===== src/rtl/branch_resolve_unit_pkg.sv =====
// Purpose: shared types for the branch resolve unit (verdict, FSM state, queue entry).
// Latency: n/a (types and a pure helper function only).
// Backpressure: n/a.
package datapath_types_pkg;

  // Verdict handed to the predictor for its update.
  typedef enum logic [1:0] {
    NO_PRED    = 2'd0,
    RIGHT_PRED = 2'd1,
    WRONG_PRED = 2'd2
  } pred_t;

  // Resolve-unit control state: RECOVER lasts exactly one cycle after a mispredict.
  typedef enum logic {
    NORMAL  = 1'b0,
    RECOVER = 1'b1
  } bru_state_t;

  // One in-flight prediction, captured at decode and checked at mem.
  typedef struct packed {
    logic [31:0] pc;
    logic        taken;
    logic [31:0] target;
  } bru_entry_t;

  // Sequential fetch address after a branch that resolved not-taken.
  function automatic logic [31:0] bru_fallthrough(input logic [31:0] pc);
    return pc + 32'd4;
  endfunction

endpackage


===== src/rtl/branch_resolve_unit_if.sv =====
// Purpose: pipeline-side bundle of the branch resolve unit (decode push, mem resolve, verdict).
// Latency: wires only.
// Backpressure: full tells decode to stall; stall freezes both push and pop.
interface branch_resolve_unit_if;
  import datapath_types_pkg::*;

  // decode stage: prediction being recorded
  logic        dec_valid;
  logic [31:0] dec_pc;
  logic        dec_taken;
  logic [31:0] dec_target;

  // pipeline freeze
  logic        stall;

  // mem stage: actual outcome
  logic        mem_valid;
  logic        mem_taken;
  logic [31:0] mem_target;

  // verdict and recovery
  pred_t       pred_result;
  logic [31:0] pc_mem;
  logic        flush;
  logic [31:0] redirect_pc;
  logic        full;
  logic        err;

  // pipeline side
  modport master (
    output dec_valid, dec_pc, dec_taken, dec_target,
    output stall,
    output mem_valid, mem_taken, mem_target,
    input  pred_result, pc_mem, flush, redirect_pc, full, err
  );

  // resolve-unit side
  modport slave (
    input  dec_valid, dec_pc, dec_taken, dec_target,
    input  stall,
    input  mem_valid, mem_taken, mem_target,
    output pred_result, pc_mem, flush, redirect_pc, full, err
  );

endinterface


===== src/rtl/branch_resolve_unit_fifo.sv =====
// Purpose: circular queue of in-flight predictions with a single-edge clear.
// Latency: push visible at head one cycle later; head data is read combinationally.
// Backpressure: caller must not push when full unless popping in the same cycle.
module bru_fifo
  import datapath_types_pkg::*;
#(
  parameter int DEPTH = 4
) (
  input  logic       CLK,
  input  logic       nRST,
  input  logic       push,
  input  logic       pop,
  input  logic       clear,
  input  bru_entry_t push_dat,
  output bru_entry_t head_dat,
  output logic       full,
  output logic       empty
);

  localparam int PW = $clog2(DEPTH);
  localparam logic [PW:0] FULL_CNT = (PW+1)'(DEPTH);

  logic [PW-1:0] head_ptr;
  logic [PW-1:0] tail_ptr;
  logic [PW:0]   count;
  bru_entry_t    mem [DEPTH];

  // pointers and occupancy; clear drops everything but keeps tail so head==tail
  always_ff @(posedge CLK or negedge nRST) begin
    if (!nRST) begin
      head_ptr <= '0;
      tail_ptr <= '0;
      count    <= '0;
    end else if (clear) begin
      head_ptr <= tail_ptr;
      count    <= '0;
    end else begin
      if (push) tail_ptr <= tail_ptr + 1'b1;
      if (pop)  head_ptr <= head_ptr + 1'b1;
      case ({push, pop})
        2'b10:   count <= count + 1'b1;
        2'b01:   count <= count - 1'b1;
        default: count <= count;
      endcase
    end
  end

  // entry storage; contents need no reset because empty masks the head
  always_ff @(posedge CLK) begin
    if (push) mem[tail_ptr] <= push_dat;
  end

  assign head_dat = mem[head_ptr];
  assign full     = (count == FULL_CNT);
  assign empty    = (count == '0);

endmodule


===== src/rtl/branch_resolve_unit.sv =====
// Purpose: match decode-time branch predictions against mem-stage outcomes, flush and redirect on mispredict (BRU_STATS_EN adds counters).
// Latency: verdict combinational in the resolve cycle; flush/redirect_pc one cycle later.
// Backpressure: full stalls decode; stall freezes queue push and pop; pushes dropped while recovering.
module branch_resolve_unit
  import datapath_types_pkg::*;
#(
  parameter int DEPTH = 4
) (
  input  logic                  CLK,
  input  logic                  nRST,
  branch_resolve_unit_if.slave  bus
`ifdef BRU_STATS_EN
  ,
  output logic [31:0]           stat_branches,
  output logic [31:0]           stat_mispredicts
`endif
);

  bru_state_t  state_q;
  bru_state_t  state_d;
  bru_entry_t  head;
  bru_entry_t  push_rec;
  logic        q_full;
  logic        q_empty;
  logic        do_pop;
  logic        do_push;
  logic        mispredict_now;
  logic        dir_wrong;
  logic        tgt_wrong;
  logic [31:0] redirect_q;
  logic        err_q;

  bru_fifo #(.DEPTH(DEPTH)) u_fifo (
    .CLK      (CLK),
    .nRST     (nRST),
    .push     (do_push),
    .pop      (do_pop),
    .clear    (mispredict_now),
    .push_dat (push_rec),
    .head_dat (head),
    .full     (q_full),
    .empty    (q_empty)
  );

  assign push_rec = '{pc: bus.dec_pc, taken: bus.dec_taken, target: bus.dec_target};

  // A resolving branch retires only when the pipeline moves and there is something to retire.
  assign do_pop    = bus.mem_valid & ~bus.stall & ~q_empty;
  assign dir_wrong = (head.taken != bus.mem_taken);
  assign tgt_wrong = bus.mem_taken & (head.target != bus.mem_target);
  assign mispredict_now = do_pop & (dir_wrong | tgt_wrong);

  // A retiring head frees its slot on the same edge, so a full queue still accepts a push
  // alongside a pop. Nothing is recorded while recovering or when this cycle mispredicts,
  // since that decode-stage branch is on the wrong path.
  assign do_push = bus.dec_valid & ~bus.stall & (~q_full | do_pop)
                 & (state_q == NORMAL) & ~mispredict_now;

  // verdict for the predictor update
  always_comb begin
    bus.pred_result = NO_PRED;
    if (do_pop) begin
      bus.pred_result = mispredict_now ? WRONG_PRED : RIGHT_PRED;
    end
  end

  assign bus.pc_mem = q_empty ? 32'd0 : head.pc;
  assign bus.full   = q_full;

  // state register
  always_ff @(posedge CLK or negedge nRST) begin
    if (!nRST) state_q <= NORMAL;
    else       state_q <= state_d;
  end

  // next state: one recovery cycle per mispredict
  always_comb begin
    state_d = state_q;
    case (state_q)
      NORMAL:  if (mispredict_now) state_d = RECOVER;
      RECOVER: state_d = NORMAL;
      default: state_d = NORMAL;
    endcase
  end

  assign bus.flush = (state_q == RECOVER);

  // correct fetch address, captured on the mispredicting pop and held afterwards
  always_ff @(posedge CLK or negedge nRST) begin
    if (!nRST) begin
      redirect_q <= '0;
    end else if (mispredict_now) begin
      redirect_q <= bus.mem_taken ? bus.mem_target : bru_fallthrough(head.pc);
    end
  end

  assign bus.redirect_pc = redirect_q;

  // sticky protocol error: mem stage resolved a branch we never saw predicted
  always_ff @(posedge CLK or negedge nRST) begin
    if (!nRST)                          err_q <= 1'b0;
    else if (bus.mem_valid && q_empty)  err_q <= 1'b1;
  end

  assign bus.err = err_q;

`ifdef BRU_STATS_EN
  // retired-branch and mispredict counters, free-running modulo 2^32
  always_ff @(posedge CLK or negedge nRST) begin
    if (!nRST) begin
      stat_branches    <= '0;
      stat_mispredicts <= '0;
    end else begin
      if (do_pop)         stat_branches    <= stat_branches + 32'd1;
      if (mispredict_now) stat_mispredicts <= stat_mispredicts + 32'd1;
    end
  end
`endif

endmodule


===== src/flat_wrapper.sv =====
// flat-port wrapper written by rule: the top's interface ports become plain ports
module branch_resolve_unit_flat import datapath_types_pkg::*;
#(
  parameter int DEPTH = 4
)
  (CLK, nRST, bus_dec_valid, bus_dec_pc, bus_dec_taken, bus_dec_target, bus_stall, bus_mem_valid, bus_mem_taken, bus_mem_target, bus_pred_result, bus_pc_mem, bus_flush, bus_redirect_pc, bus_full, bus_err);
  branch_resolve_unit_if bus_i ();
  input  logic CLK;
  input  logic nRST;
  input wire logic [$bits(bus_i.dec_valid)-1:0] bus_dec_valid;
  input wire logic [$bits(bus_i.dec_pc)-1:0] bus_dec_pc;
  input wire logic [$bits(bus_i.dec_taken)-1:0] bus_dec_taken;
  input wire logic [$bits(bus_i.dec_target)-1:0] bus_dec_target;
  input wire logic [$bits(bus_i.stall)-1:0] bus_stall;
  input wire logic [$bits(bus_i.mem_valid)-1:0] bus_mem_valid;
  input wire logic [$bits(bus_i.mem_taken)-1:0] bus_mem_taken;
  input wire logic [$bits(bus_i.mem_target)-1:0] bus_mem_target;
  output wire logic [$bits(bus_i.pred_result)-1:0] bus_pred_result;
  output wire logic [$bits(bus_i.pc_mem)-1:0] bus_pc_mem;
  output wire logic [$bits(bus_i.flush)-1:0] bus_flush;
  output wire logic [$bits(bus_i.redirect_pc)-1:0] bus_redirect_pc;
  output wire logic [$bits(bus_i.full)-1:0] bus_full;
  output wire logic [$bits(bus_i.err)-1:0] bus_err;
  assign bus_i.dec_valid = bus_dec_valid;
  assign bus_i.dec_pc = bus_dec_pc;
  assign bus_i.dec_taken = bus_dec_taken;
  assign bus_i.dec_target = bus_dec_target;
  assign bus_i.stall = bus_stall;
  assign bus_i.mem_valid = bus_mem_valid;
  assign bus_i.mem_taken = bus_mem_taken;
  assign bus_i.mem_target = bus_mem_target;
  assign bus_pred_result = bus_i.pred_result;
  assign bus_pc_mem = bus_i.pc_mem;
  assign bus_flush = bus_i.flush;
  assign bus_redirect_pc = bus_i.redirect_pc;
  assign bus_full = bus_i.full;
  assign bus_err = bus_i.err;
  branch_resolve_unit #(.DEPTH(DEPTH)) u_core (.CLK(CLK), .nRST(nRST), .bus(bus_i));
endmodule

===== config.mk =====
export PLATFORM = asap7
export DESIGN_NAME = branch_resolve_unit_flat
export DESIGN_NICKNAME = d
export VERILOG_FILES = /design/src/rtl/branch_resolve_unit_pkg.sv /design/src/rtl/branch_resolve_unit_if.sv /design/src/rtl/branch_resolve_unit_fifo.sv /design/src/rtl/branch_resolve_unit.sv /design/src/flat_wrapper.sv
export SDC_FILE = /design/constraint.sdc
export NUM_CORES = 1
export LEC_CHECK = 0
export BUFFER_PORTS_ARGS = -buffer_cell BUFx2_ASAP7_75t_R
export CORE_MARGIN = 1
export CORE_UTILIZATION = 54
export CORNER = BC
export CTS_CLUSTER_SIZE = 12
export DETAILED_ROUTE_END_ITERATION = 10
export GPL_TIMING_DRIVEN = 0
export PLACE_DENSITY = 0.83
export SLEW_MARGIN = 10
export SYNTH_ARGS = -nofsm -noshare
export SYNTH_HDL_FRONTEND = slang
export SYNTH_HIERARCHICAL = 1
export SYNTH_MINIMUM_KEEP_SIZE = 0
export SYNTH_SLANG_ARGS = --single-unit

===== constraint.sdc =====
# times in ps, capacitances in fF
create_clock -name CLK -period 420 [get_ports CLK]
set_input_delay 21 -clock CLK [delete_from_list [all_inputs] [get_ports CLK]]
set_output_delay 21 -clock CLK [all_outputs]
set_load 5 [all_outputs]

==> results.ini <==
[clock_network]
cts-root-buf=BUFx4
path_clk_slew_ps=12
cts_tree=done
htree_levels=2
clockBufferDepth=3
cts.sink_count=301
insertion_delay_ps=74
cts_inserted_buffers=37

[yosys]
syn_avg_cell_area_um2=0.126
synth-seq-cells=301
synth_top_area_share_pct=33.9
yosysUniqueCellTypes=36
synth_common_cells=AO21x1, NOR2x1, DFFHQNx1, INVx1, AND2x2
yosysWarnings=34
synthFlopType=DFFHQNx1
syn_area_um2=224
yosysMostFrequentCell=AO21x1
synthCells=1775
synth_area_leaders=DFFHQNx1, AO21x1, NOR2x1, DFFASRHQNx1, AND2x2
ys_async_sr_fraction_pct=13.6
synth-seq-area-share_pct=40.8
yosys.area.top_type=DFFHQNx1

[cells_and_area]
diodes=0
multi_input_area_um2=116
drive_gt1_share_pct=46.3
fill_cells=1801
synthToLayoutAreaGrowth_pct=30.5
nets=2455
fin_util_pct=71.1
regArea_um2=91.4

[timing]
setup_viol=263
max_slew.worst_pin.slew_ps=175
slew_headroom_pct=45.2
rsz0062_at_grt=yes
slew_viol_final=0
setup_slack_ps=-21.8
period_minus_slack_ps=442
fin_crit_sh_pct=105
fmax_mhz=2260
finalHoldViolations=1
fin_setup_tns_ps=-3795
hold_ws_ps=-1.24
fin_skew_ps=5.48

[global_route]
gr-total-overflow=0
grt_max_degree=42
grt_usage_pct=14.3
grt_pass1_vias=17009
grt_pass1_wl_um=9110

[setup_path]
crit_fanout=10
critPathRequiredTime_ps=487
worstPathArrival_ps=509
setup.worst_path.end_class=register
critPathLaunchType=register
criticalPathCategory=reg -> reg

[power_and_ir_drop]
p_clk_share_pct=12.3
sw_frac_of_total_pct=37.3
comb_power_share_pct=55.1
power.density_nw_per_um2=26900
switchingPower_w=0.00293
p_int_w=0.00492
p_seq_share_pct=32.6
ir_drop_mv=9.25
leakage_nw=193

[placement]
place_ws_ps=-38.6
numPortBuffers=171
place_congestion=0.624
dp_hpwl_um=4140

[drt]
wl_per_cell_um=2.49
vias=18603
via_per_inst=7.36
ant_nets=0
drt_iter0_markers=441
remaining_drc_errors=0
drtPass1Iterations=4
wirelength_um=6300

[die]
core-area_um2=411
num_rows=75
pin_count=172
chipHeight_um=22.4
die-area_um2=500
die_w_um=22.4
start_util_pct=54.5

[status]
status=finished, violations left
violations=hold timing, setup timing

[flow_run]
drv_cap=0

[worst_hold_path]
hold_class=in -> async

## layout by cell type (no fill, tap or decap), types with 4 or more instances in the layout
| cell | netlist | final |
|---|---|---|
| BUFx2 | 54 | 482 |
| AND2x2 | 112 | 101 |
| BUFx4f | 8 | 25 |
| NOR2x2 | 0 | 80 |
| BUFx8 | 0 | 34 |
| DFFASRHQNx1 | 41 | 41 |
| OA211x2 | 67 | 67 |
| DFFHQNx1 | 260 | 260 |
| AND3x1 | 39 | 38 |
| BUFx12 | 0 | 4 |
| BUFx6f | 11 | 34 |
| AND2x4 | 0 | 11 |
| AND3x4 | 3 | 4 |
| XOR2x2 | 34 | 34 |
| AO21x1 | 364 | 363 |
| BUFx4 | 0 | 6 |
| NAND2x1 | 86 | 85 |
| BUFx12f | 16 | 62 |
| INVx1 | 187 | 186 |
| AO21x2 | 57 | 58 |
| AOI21x1 | 17 | 17 |
| XNOR2x2 | 14 | 14 |
| BUFx3 | 35 | 38 |
| TIEHIx1 | 2 | 41 |
| OR2x2 | 8 | 8 |
| NOR2x1 | 271 | 191 |
| OR3x1 | 5 | 4 |
| AND4x1 | 23 | 23 |
| OAI21x1 | 7 | 7 |
| OR4x1 | 6 | 6 |
| OA21x2 | 26 | 26 |
## sequential cells by signal, indices dropped and copies added (netlist names)
register and cells:
u_core/u_fifo/count 3, u_core/bus.err 1, u_core/u_fifo/head_ptr 2, u_core/u_fifo/tail_ptr 2, u_core/bus.redirect_pc 32, u_core/u_fifo/mem 260, u_core/bus.flush 1
## worst paths after layout
| check | start | to | slack [ps] | cells past startpoint |
|---|---|---|---|---|
| worst max-delay path | u_core/u_fifo/head_ptr[0] | u_core/u_fifo/mem[3][41] | -22 | 18 |
| worst min-delay path | nRST | u_core/bus.err | -1 | 4 |
| worst max register to register | u_core/u_fifo/head_ptr[0] | u_core/u_fifo/mem[3][41] | -22 | 18 |
| worst min register to register | u_core/bus.redirect_pc[7] | u_core/bus.redirect_pc[7] | 40 | 1 |
| max in group asynchronous | nRST | u_core/bus.redirect_pc[22] | 373 | 4 |
| min in group CLK | bus_dec_target[24] | u_core/u_fifo/mem[1][24] | 2 | 5 |
## kinds of logic (layout without fill, tap and decap cells)
kind of cell              Yosys count  after routing  synth area share [%]
buffers and inverters             314            878                  9.86
DFF                               301            301                  40.8
xor gates and xnor gates           49             49                  3.52
AOI/OAI and AO/OA                 549            549                  23.5
other                               2             41                0.0391
and+or+nand+nor                   560            560                  22.3
## power by group through the flow
stage | Sequential, W | Clock (W) | Combinational [W]
after floorplan | 0.00249 | 0 | 0.00322
after global placement | 0.00252 | 0 | 0.00379
after detailed placement | 0.00253 | 0 | 0.00382
after CTS | 0.00251 | 0.000963 | 0.00410
after global routing | 0.00258 | 0.000999 | 0.00444
final | 0.00256 | 0.000969 | 0.00432
## routing by layer
layer	GRT usage [%]	up-vias	part of all wire (%)	wire [um]
M2	32.5	9805	32	2050
M4	4.61	220	14	903
M6	0	0	0	0
M5	3.26	0	3.1	198
M7	0	-	0	0
M1	-	6900	-	-
M3	29.3	1678	50	3150
## stage by stage
stage	hold slack (ps)	cells	area, um^2	power (W)
3_5_place_dp	36.8	2135	243	0.00635
5_1_grt	0.331	2528	292	0.00802
2_1_floorplan	4.10	1814	226	0.00570
3_3_place_gp	36.6	2135	243	0.00631
4_1_cts	0.0237	2489	281	0.00756
6_report	-1.24	2528	292	0.00785
## critical path, cell delays in order, from the launching register on
cell and delay [ps]:
DFFASRHQNx1 48, BUFx6f 24, BUFx12f 18, NAND2x1 7, OA211x2 25, AO21x1 19
XOR2x2 20, OR4x1 27, OR5x1 31, OR4x1 26, OA22x2 25, BUFx6f 16
NOR2x2 7, OA211x2 31, AND3x4 33, BUFx12f 21, BUFx12f 18, NOR2x2 7
AO21x1 16
## final cells by class
| cell class | instances | area share (%) |
|---|---|---|
| multi-input cells | 1158 | 39.7 |
| tie cells | 41 | 0.614 |
| clock inverters | 2 | 0.0499 |
| well taps | 150 | 1.50 |
| plain buffers | 118 | 6.38 |
| inverters | 190 | 2.87 |
| flip-flops and latches | 301 | 31.3 |
| clock buffers | 63 | 3.27 |
| repair buffers | 505 | 14.4 |
## repair_timing
action,CTS,global route
gates resized for setup,155,137
setup endpoints to repair,269,266
cloned,11,16
hold endpoints to repair,330,16
setup buffers,18,18
hold buffers,261,10
pin swaps,19,19
Power figures use the tool's default switching activity.
